File: config.mk
export PLATFORM = asap7
export DESIGN_NAME = fetch_sequencer
export DESIGN_NICKNAME = d
export VERILOG_FILES = /design/src/rtl/fetch_sequencer_pkg.sv /design/src/rtl/fetch_redirect_buffer.sv /design/src/rtl/fetch_sequencer.sv
export SDC_FILE = /design/constraint.sdc
export NUM_CORES = 1
export LEC_CHECK = 0
export BUFFER_PORTS_ARGS = -buffer_cell BUFx2_ASAP7_75t_R
export CAP_MARGIN = 15
export CORE_MARGIN = 0.5
export CORE_UTILIZATION = 25
export CORNER = WC
export CTS_BUF_LIST = BUFx8_ASAP7_75t_R
export CTS_CLUSTER_DIAMETER = 30
export DETAILED_ROUTE_END_ITERATION = 6
export PLACE_DENSITY = 0.48
export REMOVE_ABC_BUFFERS = 1
export SYNTH_ARGS = -nofsm -noshare
export SYNTH_HDL_FRONTEND = slang
export SYNTH_SLANG_ARGS = --single-unit
File: constraint.sdc
# times in ps, capacitances in fF
create_clock -name clk -period 1530 [get_ports clk]
set_clock_uncertainty 20 [all_clocks]
set_input_delay 229.5 -clock clk [delete_from_list [all_inputs] [get_ports clk]]
set_output_delay 229.5 -clock clk [all_outputs]
set_load 0.5 [all_outputs]
File: src/rtl/fetch_sequencer_pkg.sv
// Shared definitions for the fetch sequencer: state encoding, PC defaults
// and bubble constants. The optional misaligned-redirect trap is controlled
// by the MISALIGN_TRAP_EN macro (see fetch_sequencer.sv).
package fetch_sequencer_pkg;

  // Sequencer states
  localparam logic [2:0] ST_BOOT  = 3'd0;
  localparam logic [2:0] ST_FETCH = 3'd1;
  localparam logic [2:0] ST_DRAIN = 3'd2;
  localparam logic [2:0] ST_HOLD  = 3'd3;
  localparam logic [2:0] ST_HALT  = 3'd4;

  localparam logic [31:0] DEFAULT_RESET_PC = 32'h0000_0000;
  localparam logic [31:0] DEFAULT_PC_STEP  = 32'd4;

  // Bubble: no valid instruction handed to decode, no squash
  localparam logic BUBBLE_VALID = 1'b0;
  localparam logic BUBBLE_FLUSH = 1'b0;
  localparam logic [31:0] NOP_INSTR = 32'h0000_0013;

  // A fetch target must be word aligned
  function automatic logic addr_misaligned(input logic [31:0] addr);
    return addr[1:0] != 2'b00;
  endfunction

endpackage

File: src/rtl/fetch_redirect_buffer.sv
// Holds a redirect target that arrived while a wrong-path fetch was still
// in flight. A new load always overwrites (youngest target wins) and takes
// priority over a clear issued in the same cycle.
module fetch_redirect_buffer (
  input  logic        clk,
  input  logic        reset,
  input  logic        load,
  input  logic [31:0] load_addr,
  input  logic        clear,
  output logic        pend_valid,
  output logic [31:0] pend_addr
);

  logic        pend_valid_q, pend_valid_d;
  logic [31:0] pend_addr_q, pend_addr_d;

  // Next-state: load overwrites, clear drops the valid bit
  always_comb begin
    pend_valid_d = pend_valid_q;
    pend_addr_d  = pend_addr_q;
    if (load) begin
      pend_valid_d = 1'b1;
      pend_addr_d  = load_addr;
    end else if (clear) begin
      pend_valid_d = 1'b0;
    end
  end

  // Pending-target register with synchronous reset
  always_ff @(posedge clk) begin
    if (reset) begin
      pend_valid_q <= 1'b0;
      pend_addr_q  <= 32'h0;
    end else begin
      pend_valid_q <= pend_valid_d;
      pend_addr_q  <= pend_addr_d;
    end
  end

  assign pend_valid = pend_valid_q;
  assign pend_addr  = pend_addr_q;

endmodule

File: src/rtl/fetch_sequencer.sv
// Fetch sequencer: owns the PC, drives the next-PC mux select/target and
// handshakes with instruction memory. Priority: reset > redirect > stall >
// sequential advance.
// Optional feature macro: MISALIGN_TRAP_EN -- a misaligned redirect raises
// sticky misalignErr and parks the sequencer in HALT until reset. Without it
// targetAddr is forced word aligned.
module fetch_sequencer
  import fetch_sequencer_pkg::*;
#(
  parameter logic [31:0] RESET_PC = DEFAULT_RESET_PC,
  parameter logic [31:0] PC_STEP  = DEFAULT_PC_STEP
) (
  input  logic        clk,
  input  logic        reset,
  input  logic        stall,
  input  logic        redirect,
  input  logic [31:0] redirectAddr,
  input  logic [31:0] pcNext,
  input  logic        imemReady,
  output logic        imemReq,
  output logic [31:0] pc,
  output logic [31:0] pcPlusFour,
  output logic [31:0] targetAddr,
  output logic        pcSrc,
  output logic        instValid,
  output logic        flush
`ifdef MISALIGN_TRAP_EN
  ,
  output logic        misalignErr
`endif
);

  logic [2:0]  state_q, state_d;
  logic [31:0] pc_q, pc_d;
  logic        pend_valid, pend_load, pend_clear;
  logic [31:0] pend_addr, target_sel;
  logic        imem_req, inst_valid, flush_int;

  fetch_redirect_buffer u_redirect_buffer (
    .clk       (clk),
    .reset     (reset),
    .load      (pend_load),
    .load_addr (redirectAddr),
    .clear     (pend_clear),
    .pend_valid(pend_valid),
    .pend_addr (pend_addr)
  );

  assign pcPlusFour = pc_q + PC_STEP;
  assign pcSrc      = redirect | pend_valid;
  assign target_sel = pend_valid ? pend_addr : redirectAddr;

`ifdef MISALIGN_TRAP_EN
  logic err_q, err_d, trap;

  // A misaligned redirect from any active state traps; the faulting target
  // is steered through the mux so the PC records it.
  assign trap = redirect && addr_misaligned(redirectAddr) &&
                (state_q == ST_FETCH || state_q == ST_DRAIN || state_q == ST_HOLD);
  assign targetAddr  = trap ? redirectAddr : target_sel;
  assign misalignErr = err_q;
`else
  logic unused_target_bits;
  assign unused_target_bits = ^target_sel[1:0];
  assign targetAddr = {target_sel[31:2], 2'b00};
`endif

  // Sequencer next-state, PC update and per-cycle handshake outputs
  always_comb begin
    state_d    = state_q;
    pc_d       = pc_q;
    pend_load  = 1'b0;
    pend_clear = 1'b0;
    imem_req   = 1'b0;
    inst_valid = BUBBLE_VALID;
    flush_int  = BUBBLE_FLUSH;
`ifdef MISALIGN_TRAP_EN
    err_d = err_q;
`endif
    case (state_q)
      ST_BOOT: state_d = ST_FETCH;
      ST_FETCH: begin
        imem_req = 1'b1;
        if (redirect) begin
          flush_int = 1'b1;
          if (imemReady) begin
            pc_d = pcNext;
          end else begin
            pend_load = 1'b1;
            state_d   = ST_DRAIN;
          end
        end else if (imemReady) begin
          if (stall) begin
            state_d = ST_HOLD;
          end else begin
            inst_valid = 1'b1;
            pc_d       = pcNext;
          end
        end
      end
      ST_DRAIN: begin
        // The wrong-path fetch completes; its word is discarded. A redirect
        // arriving alongside completion keeps us draining toward it.
        imem_req = 1'b1;
        if (redirect) begin
          flush_int = 1'b1;
          pend_load = 1'b1;
        end
        if (imemReady) begin
          pc_d = pcNext;
          if (!redirect) begin
            pend_clear = 1'b1;
            state_d    = ST_FETCH;
          end
        end
      end
      ST_HOLD: begin
        if (redirect) begin
          flush_int = 1'b1;
          pc_d      = pcNext;
          state_d   = ST_FETCH;
        end else if (!stall) begin
          state_d = ST_FETCH;
        end
      end
`ifdef MISALIGN_TRAP_EN
      ST_HALT: state_d = ST_HALT;
`endif
      default: state_d = ST_BOOT;
    endcase
`ifdef MISALIGN_TRAP_EN
    if (trap) begin
      state_d    = ST_HALT;
      pc_d       = pcNext;
      err_d      = 1'b1;
      pend_load  = 1'b0;
      pend_clear = 1'b1;
      inst_valid = BUBBLE_VALID;
      flush_int  = 1'b1;
    end
`endif
  end

  // State and PC registers with synchronous reset
  always_ff @(posedge clk) begin
    if (reset) begin
      state_q <= ST_BOOT;
      pc_q    <= RESET_PC;
`ifdef MISALIGN_TRAP_EN
      err_q   <= 1'b0;
`endif
    end else begin
      state_q <= state_d;
      pc_q    <= pc_d;
`ifdef MISALIGN_TRAP_EN
      err_q   <= err_d;
`endif
    end
  end

  // Reset suppresses every handshake output in the cycle it is asserted
  assign imemReq   = imem_req & ~reset;
  assign instValid = inst_valid & ~reset;
  assign flush     = flush_int & ~reset;
  assign pc        = pc_q;

endmodule
Word level (Yosys, flattened, before mapping)
Index checks and enable logic that the tools add are counted. W data, S select, Z words.

Word-level logic and storage cells: 59. Output and inout port bits: 100. Register bits after elaboration: 68.

Muxes and demuxes: 31. Eq/ne operators: 11. Reductions and logical operators: 7. Bitwise logic cells: 5. $add $sub $neg: 1.

Operators with widths (number): $mux W32 (6); $pmux W32 S3 (1); $add A32 B3 Y32 const B (1); $mux W3 (8); $ne A3 B3 Y1 const B (5); $mux W1 (14); $pmux W3 S4 (1); $eq A3 B2 Y1 const B (2); $ne A2 B2 Y1 const B (3); $reduce_and A6 Y1 (1); $reduce_and A4 Y1 (1); $and A1 B1 Y1 (3); $eq A3 B1 Y1 const B (1); $logic_not A3 Y1 (1); $reduce_bool A3 Y1 (1); $reduce_or A3 Y1 (1); $pmux W1 S2 (1); $reduce_bool A2 Y1 (1); $reduce_or A2 Y1 (1); $not A1 Y1 (1); $or A1 B1 Y1 (1).

Logic depth before layout (Yosys ltp)
Word-level depth: 5. Depth in mapped cells: 8. Depth with buffers taken out: 5.

Modules after synthesis
From an unflattened synthesis, not the netlist that was laid out.

Cell total of the unflattened synthesis: 527. Area total of the unflattened synthesis: 60.026 um^2.

By module, submodules not included: fetch_sequencer (cells an instance 352, area each 38.287 um^2, instances 1, seq. area each 9.914 um^2); fetch_redirect_buffer (cells an instance 175, area each 21.739 um^2, instances 1, seq. area each 9.623 um^2).

Worst setup path after synthesis
Ideal clock, no wire load.

Path type: register to output. Start point: register pc_q[2], in the netlist pc[2]. End point: output port pcPlusFour[31]. Slack: 798.4 ps. Data required time: 1280.5 ps. Stages on the path, launching flop included: 8. Path buffers: 2. Arrival: 482.1 ps. Cells stage by stage: DFFHQNx1 > OR5x2 > OR5x1 > BUFx6f > OR3x1 > BUFx6f > OR4x1 > XNOR2x1.

Word-level cells in the longest chain between the ends: 1.

RTL lines: from (decl) (line fetch_sequencer.sv:34) `logic [31:0] pc_q, pc_d;`; from (signal assigned) (line fetch_sequencer.sv:154) `pc_q <= pc_d;`; $add A32 B3 Y32 (line fetch_sequencer.sv:49) `assign pcPlusFour = pc_q + PC_STEP;`; to (decl) (line fetch_sequencer.sv:22) `output logic [31:0] pcPlusFour,`.

Every way passes these cells.

Worst setup path in the final report
Same ends and word-level chain as after synthesis.

==> report_table.html <==
<table>
<tr><th>Metric</th><th>Value</th></tr>
<tr><th colspan="2">Worst setup path</th></tr>
<tr><td>Category of the worst setup path capture point</td><td>output pin</td></tr>
<tr><td>Worst setup path endpoint</td><td>pcPlusFour[31]</td></tr>
<tr><td>Critical Path Fanout Max</td><td>10</td></tr>
<tr><td>Count of cells along the worst register-to-register path</td><td>6</td></tr>
<tr><td>Setup slack of the most critical reg-to-reg path</td><td>913 ps</td></tr>
<tr><td>Arrival @ worst endpoint</td><td>653 ps</td></tr>
<tr><td>Kind of start point of the critical path</td><td>register</td></tr>
<tr><td>Reg-to-reg critical path endpoint</td><td>pc[20]$_SDFFE_PP0P_</td></tr>
<tr><td>Crit path from</td><td>pc[2]$_SDFFE_PP0P_</td></tr>
<tr><td>Required time worst endpoint</td><td>1281 ps</td></tr>
<tr><td>Setup Crit Path Kind</td><td>reg -&gt; out</td></tr>
<tr><td>Reg-to-Reg Start</td><td>state_q[0]$_SDFFE_PP0P_</td></tr>
<tr><th colspan="2">Global routing</th></tr>
<tr><td>Number of global-route vias before repair</td><td>4143</td></tr>
<tr><td>Largest net degree at the start of global routing</td><td>37</td></tr>
<tr><td>Overall Global Routing Usage</td><td>5.87%</td></tr>
<tr><td>Wire length of the first global-routing pass</td><td>2.00 mm</td></tr>
<tr><td>Leftover overflow at the end of global routing</td><td>0</td></tr>
<tr><th colspan="2">Logic synthesis</th></tr>
<tr><td>Most numerous cell types in the synthesized netlist</td><td>NAND2x1_ASAP7_75t_R, DFFHQNx1_ASAP7_75t_R, BUFx2_ASAP7_75t_R</td></tr>
<tr><td>Synth Flop Type</td><td>DFFHQNx1_ASAP7_75t_R</td></tr>
<tr><td>Most frequent cell after synthesis</td><td>NAND2x1_ASAP7_75t_R</td></tr>
<tr><td>Cell type contributing the most total cell area after synthesis</td><td>DFFHQNx1_ASAP7_75t_R</td></tr>
<tr><td>Post-synthesis sequential area ratio</td><td>33.3%</td></tr>
<tr><td>Area share of the largest cell type after synthesis</td><td>33.3%</td></tr>
<tr><td>Average cell area after synthesis</td><td>0.119 µm²</td></tr>
<tr><td>Syn Std Cell Area</td><td>57.0 µm²</td></tr>
<tr><td>Unique cell type count in the Yosys netlist</td><td>27</td></tr>
<tr><td>Flip-flop and latch count after synthesis</td><td>65</td></tr>
<tr><td>Synth Warn #</td><td>1</td></tr>
<tr><td>Gate count after technology mapping</td><td>477</td></tr>
<tr><td>Largest cells by area after synthesis</td><td>DFFHQNx1_ASAP7_75t_R, NAND2x1_ASAP7_75t_R, BUFx2_ASAP7_75t_R</td></tr>
<tr><td>Share of flip-flops with an asynchronous set or reset</td><td>0%</td></tr>
<tr><th colspan="2">Drt</th></tr>
<tr><td>Via-to-Cell Ratio</td><td>5.98</td></tr>
<tr><td>Remaining DRCs</td><td>0</td></tr>
<tr><td>Remaining antenna violation count</td><td>0</td></tr>
<tr><td>Wire length the detailed router placed on M2</td><td>545 µm</td></tr>
<tr><td>Post-detailed-routing wire length</td><td>1.26 mm</td></tr>
<tr><td>DRT iter0 DRCs</td><td>82</td></tr>
<tr><td>Detailed Routing Iterations Pass 1</td><td>2</td></tr>
<tr><td>M3 wire len</td><td>516 µm</td></tr>
<tr><td>Routed wl M4</td><td>155 µm</td></tr>
<tr><td>Wire length per cell</td><td>1.77 µm</td></tr>
<tr><td>Via count</td><td>4231</td></tr>
<tr><th colspan="2">Clock tree</th></tr>
<tr><td>Later-pin clock latency in the skew report</td><td>75 ps</td></tr>
<tr><td>CTS root buf</td><td>BUFx8_ASAP7_75t_R</td></tr>
<tr><td>Htree depth</td><td>3</td></tr>
<tr><td>Hold bufs inserted after CTS</td><td>0</td></tr>
<tr><td>CTS Buf Count</td><td>9</td></tr>
<tr><td>Clock tree from TritonCTS</td><td>done</td></tr>
<tr><td>Clock sink count</td><td>65</td></tr>
<tr><td>Number of instances resized during post-cts repair</td><td>0</td></tr>
<tr><td>Clk buf depth</td><td>2</td></tr>
<tr><td>CTS clock-pin slew for the worst setup and hold paths</td><td>23 ps</td></tr>
<tr><td>Number of buffers added for setup after CTS</td><td>0</td></tr>
<tr><th colspan="2">STA</th></tr>
<tr><td>Setup violations, final</td><td>0</td></tr>
<tr><td>Setup repair after global routing missed its margin</td><td>no</td></tr>
<tr><td>Actual slew at the worst max-slew pin</td><td>221 ps</td></tr>
<tr><td>Final Max Slew Viols</td><td>0</td></tr>
<tr><td>Achievable clock frequency</td><td>1110 MHz</td></tr>
<tr><td>Slew headroom</td><td>30.8%</td></tr>
<tr><td>Share of the clock period used by the worst path after layout</td><td>59.0%</td></tr>
<tr><td>Post-Route Setup TNS</td><td>0 ps</td></tr>
<tr><td>Post-route worst hold slack</td><td>81.5 ps</td></tr>
<tr><td>Final min period</td><td>902 ps</td></tr>
<tr><td>Final count of hold timing violations</td><td>0</td></tr>
<tr><th colspan="2">Power</th></tr>
<tr><td>Power density normalized to cell area</td><td>1580 nW/µm²</td></tr>
<tr><td>Static Leakage</td><td>910 nW</td></tr>
<tr><td>Peak VDD IR</td><td>0.485 mV</td></tr>
<tr><th colspan="2">Floorplan</th></tr>
<tr><td>Die Area</td><td>259 µm²</td></tr>
<tr><td>Io pins</td><td>169</td></tr>
<tr><td>Die boundary width</td><td>16.1 µm</td></tr>
<tr><td>Core outline area</td><td>223 µm²</td></tr>
<tr><td>Vertical die dimension</td><td>16.1 µm</td></tr>
<tr><td>Site Rows</td><td>55</td></tr>
<tr><td>Starting density of the core</td><td>25.6%</td></tr>
<tr><th colspan="2">Hold path</th></tr>
<tr><td>Path type of the worst min-delay path</td><td>reg -&gt; reg</td></tr>
<tr><th colspan="2">Placed design</th></tr>
<tr><td>DP Wirelength</td><td>943 µm</td></tr>
<tr><td>Routability Congestion</td><td>0.524</td></tr>
<tr><td>Number of buffer cells added on primary ports</td><td>164</td></tr>
<tr><th colspan="2">Status</th></tr>
<tr><td>Status</td><td>finished clean</td></tr>
<tr><th colspan="2">Cells and area</th></tr>
<tr><td>Number of filler cells placed in the layout</td><td>1116</td></tr>
<tr><td>Layout area overhead</td><td>22.8%</td></tr>
<tr><td>Diode count</td><td>0</td></tr>
<tr><td>Share of cells above drive strength 1</td><td>53.0%</td></tr>
<tr><td>Final Net Count</td><td>662</td></tr>
<tr><th colspan="2">Job</th></tr>
<tr><td>Maximum Capacitance Violations</td><td>0</td></tr>
</table>
-- critical path, stage by stage, from the launching register on --
cell and delay (ps):
DFFHQNx1_ASAP7_75t_R 105, OR5x2_ASAP7_75t_R 100, OR5x1_ASAP7_75t_R 125, OR3x1_ASAP7_75t_R 104, OR4x1_ASAP7_75t_R 77, XNOR2x1_ASAP7_75t_R 34
BUFx2_ASAP7_75t_R 29
-- sequential cells by signal, indices dropped and copies added (netlist names) --
name                          cells
pc                               32
u_redirect_buffer.pend_addr      30
state_q                           2
u_redirect_buffer.pend_valid      1
-- cell usage in the layout, fill, tap and decap left out --
cell type / instances
AND2x2_ASAP7_75t_R: 10
AND3x1_ASAP7_75t_R: 1
AND5x1_ASAP7_75t_R: 1
AO21x1_ASAP7_75t_R: 3
AO21x2_ASAP7_75t_R: 1
AO32x2_ASAP7_75t_R: 1
AOI21x1_ASAP7_75t_R: 36
BUFx2_ASAP7_75t_R: 169
BUFx8_ASAP7_75t_R: 10
DFFHQNx1_ASAP7_75t_R: 65
INVx1_ASAP7_75t_R: 38
INVx2_ASAP7_75t_R: 1
INVx3_ASAP7_75t_R: 2
INVx4_ASAP7_75t_R: 3
INVx6_ASAP7_75t_R: 1
NAND2x1_ASAP7_75t_R: 95
NOR2x1_ASAP7_75t_R: 5
OA211x2_ASAP7_75t_R: 32
OA21x2_ASAP7_75t_R: 31
OA222x2_ASAP7_75t_R: 1
OAI21x1_ASAP7_75t_R: 6
OAI22x1_ASAP7_75t_R: 1
OR2x2_ASAP7_75t_R: 34
OR2x4_ASAP7_75t_R: 2
OR3x1_ASAP7_75t_R: 20
OR4x1_ASAP7_75t_R: 4
OR5x1_ASAP7_75t_R: 2
OR5x2_ASAP7_75t_R: 1
TIELOx1_ASAP7_75t_R: 2
XNOR2x1_ASAP7_75t_R: 2
XNOR2x2_ASAP7_75t_R: 17
XOR2x2_ASAP7_75t_R: 1
-- cell type report --
| type | count | area (µm²) | area share, % |
|---|---|---|---|
| Clock buffer | 10 | 1.75 | 2.50 |
| Clock inverter | 6 | 0.510 | 0.729 |
| Inverter | 39 | 1.74 | 2.48 |
| Multi-Input combinational cell | 307 | 31.4 | 44.9 |
| Sequential cell | 65 | 19.0 | 27.1 |
| Tap cell | 110 | 3.21 | 4.58 |
| Tie cell | 2 | 0.0875 | 0.125 |
| Timing Repair Buffer | 169 | 12.3 | 17.6 |
-- kinds of logic after synthesis --
| logic type | share of synthesized area, % |
|---|---|
| simple gates | 27.3 |
| other cells | 0.0768 |
| compound gates | 22.1 |
| buf+inv | 11.6 |
| xor+xnor | 5.68 |
| flops | 33.3 |
-- layer usage --
metal,vias to the layer above,GRT usage [%],part of all wire [%]
M1,1748,-,-
M2,2165,14.0,43
M3,261,9.98,41
M4,57,3.59,12
M5,0,1.39,3.0
M6,0,0,0
M7,-,0,0
-- worst min path at each step --
stage                              startpoint                   to  slack, ps  depth (start not counted)
after floorplan            pc[0]$_SDFFE_PP0P_   pc[0]$_SDFFE_PP0P_         78                          2
after global placement     pc[0]$_SDFFE_PP0P_   pc[0]$_SDFFE_PP0P_         82                          2
after detailed placement   pc[0]$_SDFFE_PP0P_   pc[0]$_SDFFE_PP0P_         83                          2
after CTS                  pc[0]$_SDFFE_PP0P_   pc[0]$_SDFFE_PP0P_         84                          2
after global routing      pc[31]$_SDFFE_PP0P_  pc[31]$_SDFFE_PP0P_         87                          2
final                      pc[0]$_SDFFE_PP0P_   pc[0]$_SDFFE_PP0P_         81                          2
-- metrics by stage --
| stage | cells | utilization, % | total power, mW | cell area [µm²] | worst slack, ps |
|---|---|---|---|---|---|
| 2_1_floorplan | 413 | - | 0.0666 | 52.1 | 724 |
| 3_3_place_gp | 692 | 30.4 | 0.0765 | 67.7 | 711 |
| 3_5_place_dp | 692 | 30.4 | 0.0765 | 67.7 | 706 |
| 4_1_cts | 708 | 31.4 | 0.112 | 70.0 | 620 |
| 5_1_grt | 708 | 31.4 | 0.114 | 70.0 | 601 |
| 6_report | 708 | 31.4 | 0.110 | 70.0 | 628 |
-- power by group --
part	switching (mW)	total, mW	internal [mW]
logic	0.0119	0.0285	0.0159
registers	0.00263	0.0464	0.0436
clock network	0.0166	0.0355	0.0188
Power figures use the tool's default switching activity.
